--- src/rtl/autoconfig_sequencer.sv ---
// autoconfig_sequencer: presents the RAM and IDE autoconfig boards in turn, latches their bases and drives chip selects and DTACK.
module autoconfig_sequencer #(
  parameter logic [15:0] MFG_ID   = 16'hAFFF,
  parameter logic [7:0]  RAM_PROD = 8'hFF,
  parameter logic [7:0]  IDE_PROD = 8'hFE,
  parameter int          IDE_WAIT = 3
) (
  input  logic       cpu_clk,
  input  logic       cpu_reset,
  input  logic [7:0] AH,
  input  logic [5:0] AL,
  input  logic [3:0] D,
  input  logic       cpu_nas,
  input  logic       cpu_rw,
  input  logic       cpu_nlds,
  input  logic       cpu_nuds,
  input  logic       _configin,
  output logic       _configout,
  output logic [3:0] autoconfig_d,
  output logic       autoconfig_oe,
  output logic       dtack,
  output logic       ram_ce,
  output logic       ide_ce
);
  typedef enum logic [1:0] {CFG_RAM, CFG_IDE, DONE} cfg_t;
  typedef enum logic {IDLE, ACTIVE} cyc_t;
  localparam logic [2:0] WAIT = IDE_WAIT[2:0];
  cfg_t cfg_state;
  cyc_t cyc;
  logic nas_z, ac_l, ram_l, ide_l, wdone, ram_en, ide_en;
  logic [2:0] ram_base, cnt, cnt_nx;
  logic [7:0] ide_base;
  logic [3:0] ide_lo, nib, mfg;
  logic start, ac_hit, ide_match, ram_match, wr, ide_brd;
  logic [7:0] prod;
  assign start = !cpu_nas & nas_z;
  assign ac_hit = (AH == 8'hE8) & (cfg_state != DONE) & !_configin;
  assign ide_match = ide_en & (AH == ide_base);
  assign ram_match = ram_en & (AH[7:5] == ram_base);
  assign ide_ce = ide_match & (cyc == ACTIVE);
  assign ram_ce = ram_match & !ide_ce;
  assign autoconfig_oe = (cyc == ACTIVE) & ac_l & cpu_rw;
  assign _configout = cfg_state != DONE;
  assign wr = (cyc == ACTIVE) & !cpu_nas & !cpu_rw & !(cpu_nlds & cpu_nuds) & ac_l & !wdone;
  assign cnt_nx = (cnt == 3'd7) ? 3'd7 : cnt + 3'd1;
  assign ide_brd = cfg_state != CFG_RAM;
  assign prod = ide_brd ? IDE_PROD : RAM_PROD;
  always_comb begin
    mfg = AL[1:0] == 2'd0 ? MFG_ID[15:12] : AL[1:0] == 2'd1 ? MFG_ID[11:8] :
          AL[1:0] == 2'd2 ? MFG_ID[7:4] : MFG_ID[3:0];
    nib = AL == 6'h00 ? (ide_brd ? 4'hD : 4'hE) :
          AL == 6'h01 ? (ide_brd ? 4'h1 : 4'h6) :
          AL == 6'h02 ? prod[7:4] :
          AL == 6'h03 ? prod[3:0] :
          AL == 6'h04 ? (ide_brd ? 4'hF : 4'h3) :
          AL[5:2] == 4'h2 ? mfg :
          AL[5:1] == 5'h10 ? 4'h0 : 4'hF;
  end
  // decode is frozen at the start edge so a config commit only affects the following cycle
  always_ff @(posedge cpu_clk or posedge cpu_reset) begin
    if (cpu_reset) begin
      cfg_state <= CFG_RAM;
      cyc <= IDLE;
      nas_z <= 1'b1;
      {ac_l, ram_l, ide_l, wdone, ram_en, ide_en, dtack} <= '0;
      ram_base <= '0;
      ide_base <= '0;
      ide_lo <= '0;
      cnt <= '0;
      autoconfig_d <= 4'hF;
    end else begin
      nas_z <= cpu_nas;
      if (start) begin
        cyc <= ACTIVE;
        ac_l <= ac_hit;
        ram_l <= ram_match & !ide_match;
        ide_l <= ide_match;
        cnt <= '0;
        wdone <= 1'b0;
        dtack <= 1'b0;
        autoconfig_d <= nib;
      end else if (cyc == ACTIVE) begin
        if (cpu_nas) begin
          cyc <= IDLE;
          dtack <= 1'b0;
        end else begin
          cnt <= cnt_nx;
          dtack <= ac_l | ram_l | (ide_l & (dtack | cnt_nx == WAIT | WAIT == 3'd0));
          if (wr) begin
            wdone <= 1'b1;
            if (cfg_state == CFG_RAM) begin
              if (AL == 6'h24) begin
                ram_base <= D[3:1];
                ram_en <= 1'b1;
                cfg_state <= CFG_IDE;
              end else if (AL == 6'h26) cfg_state <= CFG_IDE;
            end else if (cfg_state == CFG_IDE) begin
              if (AL == 6'h25) ide_lo <= D;
              else if (AL == 6'h24) begin
                ide_base <= {D, ide_lo};
                ide_en <= 1'b1;
                cfg_state <= DONE;
              end else if (AL == 6'h26) cfg_state <= DONE;
            end
          end
        end
      end else wdone <= 1'b0;
    end
  end
endmodule

--- config.mk ---
export PLATFORM = asap7
export DESIGN_NAME = autoconfig_sequencer
export DESIGN_NICKNAME = d
export VERILOG_FILES = /design/src/rtl/autoconfig_sequencer.sv
export SDC_FILE = /design/constraint.sdc
export NUM_CORES = 1
export LEC_CHECK = 0
export CORE_UTILIZATION = 40
export CORNER = BC
export CTS_BUF_LIST = BUFx8_ASAP7_75t_R
export DETAILED_ROUTE_END_ITERATION = 12
export DONT_BUFFER_PORTS = 1
export PLACE_DENSITY = 0.64
export SLEW_MARGIN = 20
export SYNTH_ARGS = -nofsm -noshare
export SYNTH_HDL_FRONTEND = slang
export SYNTH_SLANG_ARGS = --single-unit
--- constraint.sdc ---
# times in ps, capacitances in fF
create_clock -name cpu_clk -period 184 [get_ports cpu_clk]
set_input_delay 27.6 -clock cpu_clk [delete_from_list [all_inputs] [get_ports cpu_clk]]
set_output_delay 27.6 -clock cpu_clk [all_outputs]
set_load 5 [all_outputs]
After elaboration in Yosys (flattened, before gate mapping)
Index checks and enable logic that the tools add are counted.
{"block": "totals", "reg_bits": 33, "input_bits": 25, "out_inout_bits": 9, "word_cells": 113}
{"block": "op_classes", "add_sub_neg": 1, "eq_ne": 20, "muxes": 33, "bitwise": 24, "reduce_logical": 20}
{"operator": "4-bit 2-to-1 mux", "count": 8}
{"operator": "6-bit equality test, second input constant", "count": 3}
{"operator": "3-bit 2-to-1 mux", "count": 6}
{"operator": "1-bit AND", "count": 17}
{"operator": "2-bit 2-to-1 mux", "count": 8}
{"operator": "7-bit AND reduction", "count": 2}
{"operator": "6-bit by 2-bit equality test with 1-bit output, second input constant", "count": 2}
{"operator": "1-bit 2-to-1 mux", "count": 11}
{"operator": "8-bit equality test", "count": 1}
{"operator": "8-bit equality test, second input constant", "count": 1}
{"operator": "8-bit AND reduction", "count": 1}
{"operator": "2-bit nonzero test", "count": 4}
{"operator": "1-bit zero test", "count": 7}
{"operator": "6-bit by 1-bit equality test with 1-bit output, second input constant", "count": 1}
{"operator": "6-bit by 3-bit equality test with 1-bit output, second input constant", "count": 1}
{"operator": "6-bit zero test", "count": 1}
{"operator": "6-bit AND reduction", "count": 1}
{"operator": "5-bit equality test, second input constant", "count": 1}
{"operator": "4-bit by 2-bit equality test with 1-bit output, second input constant", "count": 1}
{"operator": "2-bit zero test", "count": 2}
{"operator": "2-bit inequality test, second input constant", "count": 2}
{"operator": "1-bit NOT", "count": 4}
{"operator": "2-bit AND reduction", "count": 2}
{"operator": "3-bit by 1-bit adder with 3-bit output, second input constant", "count": 1}
{"operator": "8 further kinds", "count": 10}

Longest topological paths before layout
Gate-level depths: netlist of the first run.
{"block": "logic_depth", "depth_word": 10, "mapped_depth": 7, "ltp_nobuf": 4}

Worst setup path after synthesis of the first run
OpenSTA, ideal clock, no wires.
{"block": "synth_path", "path_kind": "flip-flop to output port", "start": "register ide_base[2]", "end": "output port ram_ce", "arrival_ps": 156.5, "required_ps": 156.4, "slack_ps": -0.1, "path_stages_with_launch": 5, "path_buffers": 0, "path_cell_list": "DFFASRHQNx1 -> XNOR2x2 -> OR4x1 -> OR4x1 -> OA21x2"}
{"block": "synth_via", "elab_chain_cells": 5}
{"element": "start, declared", "line_no": "32", "source": "logic [7:0] ide_base;"}
{"element": "start signal, assigned", "line_no": "100", "source": "ide_base <= {D, ide_lo};"}
{"element": "8-bit equality test", "line_no": "38", "source": "assign ide_match = ide_en & (AH == ide_base);"}
{"element": "1-bit AND", "line_no": "38"}
{"element": "1-bit AND", "line_no": "40", "source": "assign ide_ce = ide_match & (cyc == ACTIVE);"}
{"element": "1-bit zero test", "line_no": "41", "source": "assign ram_ce = ram_match & !ide_ce;"}
{"element": "1-bit AND", "line_no": "41"}
{"element": "end, declared", "line_no": "22", "source": "output logic ram_ce,"}
Every way passes these cells.

Final worst setup path of the first run
{"block": "layout_path", "start": "register ide_base[5]", "end": "output port ram_ce"}
The elaborated chain is that of the path after synthesis.

==> results of run 1 <==
[routing by layer]
layer	global-route usage (%)	routed length [µm]
M2	15.0	209
M3	11.8	260
M4	2.52	64
M5	3.04	36
M6	0	0
M7	0	0
[flip-flops by register name, indices dropped and copies added (netlist names)]
name / flops
cfg_state: 2
ram_l: 1
cyc: 1
ram_en: 1
ram_base: 3
ide_lo: 4
nas_z: 1
autoconfig_d: 4
dtack: 1
ide_l: 1
cnt: 3
wdone: 1
ac_l: 1
ide_en: 1
ide_base: 8
[kinds of logic after synthesis]
kind of cell	Yosys count	share of synthesized area [%]
simple gates	81	26.8
buf+inv	39	8.03
compound gates	38	15.5
flops	33	42.5
xor+xnor	13	7.09
other cells	1	0.149
[through the flow]
step	hold slack [ps]	instance area [µm²]
after global routing	3.21	34.3
after detailed placement	18.3	33.0
final	4.31	34.3
after floorplan	17.6	30.8
after CTS	3.39	34.3
after global placement	18.3	33.0
[cells in the final DEF (no fill, tap or decap)]
cell         instances
BUFx8                6
AO33x2               1
AND4x1              22
AO211x2              1
BUFx2                3
TIEHIx1             33
XNOR2x2              8
OA211x2              1
OR3x1                9
NOR2x2               1
AOI22x1              1
AO22x1               1
OA31x2               1
AO21x1               5
NAND2x1              7
OR2x2                4
NOR2x1              11
XOR2x2               5
BUFx6f               1
OR5x2                2
DFFASRHQNx1         33
AO32x1               1
AND2x2               3
OR4x1               11
OR3x2                1
OAI21x1              3
AOI21x1             16
AND5x1               2
OR5x1                3
OA21x2               6
AND3x1               5
INVx1               28
BUFx3               16
AOI211x1             1
[repair_timing]
| item | CTS | global route |
|---|---|---|
| endpoints found under the setup margin | 2 | 2 |
| pin swaps | 4 | 1 |
| hold buffers | 3 | 0 |
| endpoints found under the hold margin | 3 | 0 |
[power breakdown]
| part | switching, µW | total, µW | internal, µW |
|---|---|---|---|
| Combinational | 45.3 | 80.4 | 35.1 |
| Sequential | 7.56 | 233 | 226 |
| Clock | 91.5 | 240 | 148 |
[final cells by class]
cell class	count	share of cell area (%)
clock inverter	1	0.127
tap	62	5.27
inverter	27	3.44
multi-input combinational	132	42.3
clock buffer	6	3.06
timing repair buffer	20	5.14
sequential	33	36.5
tie	33	4.21
[synth_stat cells (6+ instances only)]
cell type / n
DFFASRHQNx1: 33
AND4x1: 22
OR3x1: 9
XNOR2x2: 8
AOI21x1: 16
NOR2x1: 11
OR4x1: 11
OA21x2: 6
BUFx2: 7
INVx1: 27
NAND2x1: 7
[critical path: cells and delay by family (launching register included)]
kind / cells / cell delay (ps)
AND/OR/NAND/NOR: 2 / 58
flip-flops: 1 / 44
XOR/XNOR: 1 / 27
AO/OA/AOI/OAI: 1 / 26
[how the worst max path moves through the flow]
stage | startpoint | to | slack [ps] | cells after the start
after floorplan | ide_base[2] | ram_ce | 1 | 4
after global placement | ide_base[2] | ram_ce | 2 | 4
after detailed placement | ide_base[5] | ram_ce | 2 | 4
after CTS | ide_base[5] | ram_ce | -36 | 4
after global routing | ide_base[2] | ram_ce | -39 | 4
final | ide_base[5] | ram_ce | -35 | 4
==> flow_summary.yaml, run 1 <==
placed_design:
  port_buffers: 0
  dp.cells: 304
  dp_slack_ps: 2.05
  place_congestion: 0.545
  place_hpwl_um: 463
finish:
  multi_input_area_um2: 14.5
  final_nets: 277
  finalNonFillerCells: 314
  fillCellCount: 392
  syn_to_final_growth_pct: 16.6
  diodes: 0
  drive_above_1_share_pct: 23.8
  postLayoutCoreUtil_pct: 48.0
  seq_area_um2: 12.5
floorplan:
  die_width_um: 10.6
  fp-row-count: 31
  dieArea_um2: 112
  die_h_um: 10.6
  initial_core_util_pct: 41.2
  io_pins: 34
  fp.coreArea_um2: 71.4
power_and_ir_drop:
  ir_drop_uv: 3590
  p_leak_uw: 0.0188
  p_total_uw: 553
  power_per_cell_area_nw_per_um2: 16100
detailed_routing:
  drc_errors: 0
  ant_nets: 0
  avgViaCountPerCell: 6.61
  routed_wl_um: 570
  dr.pass1.iters: 3
  wl_per_cell_um: 1.82
  vias: 2076
  drt-initial-drc-count: 65
clock_tree:
  cts_resized: 0
  cts_root_buffer: "BUFx8"
  post_cts.repair.setup_buffers: 0
  cts.path.max_buffers: 2
  ctsHtreeMaxLevel: 2
  cts_tree: "done"
  cts.sinks: 33
  clkTransAtPathRegs_ps: 10
  clk_latency_ps: 35
  cts_inserted_buffers: 5
timing:
  setup-tns-final_ps: -65.3
  finalSetupViolCount: 2
  finalCritPeriodShare_pct: 119
  report.final.slew_viol_count: 0
  period_needed_ps: 219
  fin_ws_ps: -34.5
  rsz0062_at_grt: "yes"
  slew_headroom_pct: 78.9
  hold_viol: 0
  finalClockSkew_ps: 1.61
  fmax_mhz: 4580
  worst_pin_slew_ps: 67.6
global_routing:
  grt_pass1_vias: 1889
  grt_pass1_wl_um: 933
  grt-ovfl-total: 0
  grt_use_total_pct: 6.56
  grt_max_degree: 15
synthesis:
  synth_top_area_share_pct: 42.5
  syn_area_per_cell_um2: 0.144
  synth-seq-cells: 33
  postSynthCellCount: 205
  seq_area_frac_synth_pct: 42.5
  netlist_area_um2: 29.4
  ys_warn_count: 1
  async_flop_share_pct: 100
  synth_top_area_cell: "DFFASRHQNx1"
  synthDistinctLibCells: 33
  ys.flop_type: "DFFASRHQNx1"
  synth.area.top_cells: "DFFASRHQNx1, AND4x1, AOI21x1"
worst_setup_path:
  ff2ff_setup_slack_ps: 6
  cpPeakStageDelay_ps: 44
  crit_slowest_cell: "DFFASRHQNx1"
  worst_ep_arrival_time_ps: 191
  critPathMaxFanout: 3
  cpMostUsedCell: "OR4x1"
  worstReg2RegEnd: "ide_lo[2]"
  path_cells: "XNOR2x2 -> OR4x1 -> OR4x1 -> OA21x2"
  r2r.worst_path.cells: 4
  r2r_start: "nas_z"
  end_kind: "output pin"
  required_ps: 156
  worstSetupStartpointType: "flip-flop"
  critPathKind: "reg -> out"
outcome:
  status: "finished, violations left"
  violations: "negative setup slack"
hold_path:
  hold_start: "cpu_nas"
  hold_end: "cnt[0]"
  hp-class: "in -> reg"
  hold_depth: 2
flow_run:
  drv_cap: 0
Power figures use the tool's default switching activity.
==> run 2: changes to the inputs <==
--- a/config.mk
+++ b/config.mk
@@ -5,13 +5,16 @@
 export SDC_FILE = /design/constraint.sdc
 export NUM_CORES = 1
 export LEC_CHECK = 0
+export CORE_ASPECT_RATIO = 0.6
 export CORE_UTILIZATION = 40
 export CORNER = BC
 export CTS_BUF_LIST = BUFx8_ASAP7_75t_R
 export DETAILED_ROUTE_END_ITERATION = 12
 export DONT_BUFFER_PORTS = 1
 export PLACE_DENSITY = 0.64
+export SKIP_CTS_REPAIR_TIMING = 1
 export SLEW_MARGIN = 20
 export SYNTH_ARGS = -nofsm -noshare
 export SYNTH_HDL_FRONTEND = slang
 export SYNTH_SLANG_ARGS = --single-unit
+export TNS_END_PERCENT = 20
==> run 2 against run 1 <==
The flow still finishes with violations (negative setup slack); register-to-register slack barely moved; cell count fell by 3.8%; utilization fell by 0.23 points; largest cell class unchanged; largest power group unchanged.
==> flow_summary.yaml, run 2 (synthesis gave the netlist of run 1 again) <==
worst_setup_path:
  cpMostUsedCell: "OR4x1"
  cpPeakStageDelay_ps: 44
  required_ps: 156
  endpoint: "ram_ce"
  critPathMaxFanout: 3
  worstSetupStartpointType: "flip-flop"
  r2r_start: "nas_z"
  crit_slowest_cell: "DFFASRHQNx1"
  r2r.worst_path.cells: 4
  ff2ff_setup_slack_ps: 6
  path_cells: "XNOR2x2 -> OR4x1 -> OR4x1 -> OA21x2"
  worstReg2RegEnd: "ide_lo[2]"
  crit_start: "ide_base[5]"
  worst_ep_arrival_time_ps: 191
  critPathKind: "reg -> out"
  end_kind: "output pin"
global_routing:
  grt_pass1_wl_mm: 1.01
  grt_max_degree: 34
  use_m4_pct: 3.06
  grtUsagem3_pct: 10.8
  global_route.usage.m2_pct: 19.7
  grt-ovfl-total: 0
  grt_use_total_pct: 7.14
  grt_pass1_vias: 1922
  grt_busiest_layer: "M2"
floorplan:
  die_h_um: 8.64
  initial_core_util_pct: 41.2
  io_pins: 34
  dieArea_um2: 113
  fp.coreArea_um2: 71.4
  die_width_um: 13.1
  fp-row-count: 24
finish:
  drive_above_1_share_pct: 24.8
  final_nets: 278
  stdcell_area_um2: 34.1
  reg.largest.list: "ide_base x8, autoconfig_d x4, ide_lo x4"
  layout_common_cells: "DFFASRHQNx1, TIEHIx1, INVx1"
  diodes: 0
  largest_register: "ide_base"
  fillCellCount: 386
  largest_register_ffs: 8
  syn_to_final_growth_pct: 16.0
  multi_input_area_um2: 14.5
  seq_area_um2: 12.5
timing:
  fmax_mhz: 4570
  finalCritPeriodShare_pct: 119
  rsz0062_at_grt: "yes"
  fin_ws_ps: -34.8
  hold_viol: 0
  report.final.slew_viol_count: 0
  finalSetupViolCount: 2
  finalClockSkew_ps: 1.43
  slew_headroom_pct: 81.1
  period_needed_ps: 219
  worst_pin_slew_ps: 60.4
clock_tree:
  cts_root_buffer: "BUFx8"
  cts_tree: "done"
  cts.sinks: 33
  clkTransAtPathRegs_ps: 11
  ctsHtreeMaxLevel: 2
  cts_inserted_buffers: 5
  clk_latency_ps: 35
  cts.path.max_buffers: 2
detailed_routing:
  wl_m2_um: 293
  avgViaCountPerCell: 7.06
  drc_errors: 0
  wl_per_cell_um: 2.08
  drt-initial-drc-count: 95
  m3WireLength_um: 241
  wl_m4_um: 72
  routed_wl_um: 629
  vias: 2133
  ant_nets: 0
  dr.pass1.iters: 4
placed_design:
  port_buffers: 0
  place_hpwl_um: 495
  post_dp_cell_area_um2: 32.6
  place_congestion: 0.491
  dp_slack_ps: 3.46
power_and_ir_drop:
  p_total_uw: 566
  ir_drop_uv: 6190
  power_per_cell_area_nw_per_um2: 16600
  p_leak_uw: 0.0192
flow_run:
  drv_cap: 0
hold_path:
  hold_depth: 2
  hp-class: "in -> reg"
outcome:
  status: "finished, violations left"
  violations: "negative setup slack"
[run 2: changes by cell type in the layout (fill, tap and decap cells not counted), sizes merged]
cell	before	now
BUF	26	27
INV	28	29
[run 2: power breakdown]
part | leakage [µW] | switching (µW) | total [µW] | internal (µW)
Sequential | 0.00404 | 7.71 | 233 | 226
Combinational | 0.0141 | 45.8 | 81.0 | 35.1
Clock | 0.000978 | 101 | 252 | 151
[run 2: routing by layer]
| layer | share of wire [%] | vias up |
|---|---|---|
| M1 | - | 788 |
| M2 | 47 | 1197 |
| M3 | 38 | 128 |
| M4 | 11 | 20 |
| M5 | 3.5 | 0 |
| M6 | 0 | 0 |
| M7 | 0 | - |
[run 2: worst min-delay path by stage]
stage	startpoint	endpoint	slack [ps]
6_report	cpu_nas	cnt[0]	3
3_5_place_dp	cpu_nas	nas_z	18
5_1_grt	cpu_nas	cnt[0]	3
4_1_cts	cpu_nas	nas_z	-20
3_3_place_gp	cpu_nas	nas_z	18
2_1_floorplan	cpu_nas	nas_z	18
[run 2: final cells by class]
cell class / count / share of cell area, %
well taps: 48 / 4.10
flip-flops and latches: 33 / 36.7
clock buffers: 6 / 3.08
multi-input cells: 132 / 42.5
tie cells: 33 / 4.23
repair buffers: 21 / 5.60
inverters: 27 / 3.46
clock inverters: 2 / 0.342
[run 2: metrics by stage]
stage	utilization [%]	hold slack [ps]	TNS, ps	std cells
after floorplan	-	17.6	0	237
after global placement	45.7	18.4	0	290
after detailed placement	45.7	18.3	0	290
after CTS	47.4	-20.3	-67.9	298
after global routing	47.8	3.28	-71.8	302
final	47.8	3.28	-65.1	302
[run 2: critical path, delay by kind of cell, from the launching register on]
family / cells / cell delay (ps)
simple gates: 2 / 57
compound gates: 1 / 27
flops: 1 / 44
xor+xnor: 1 / 27
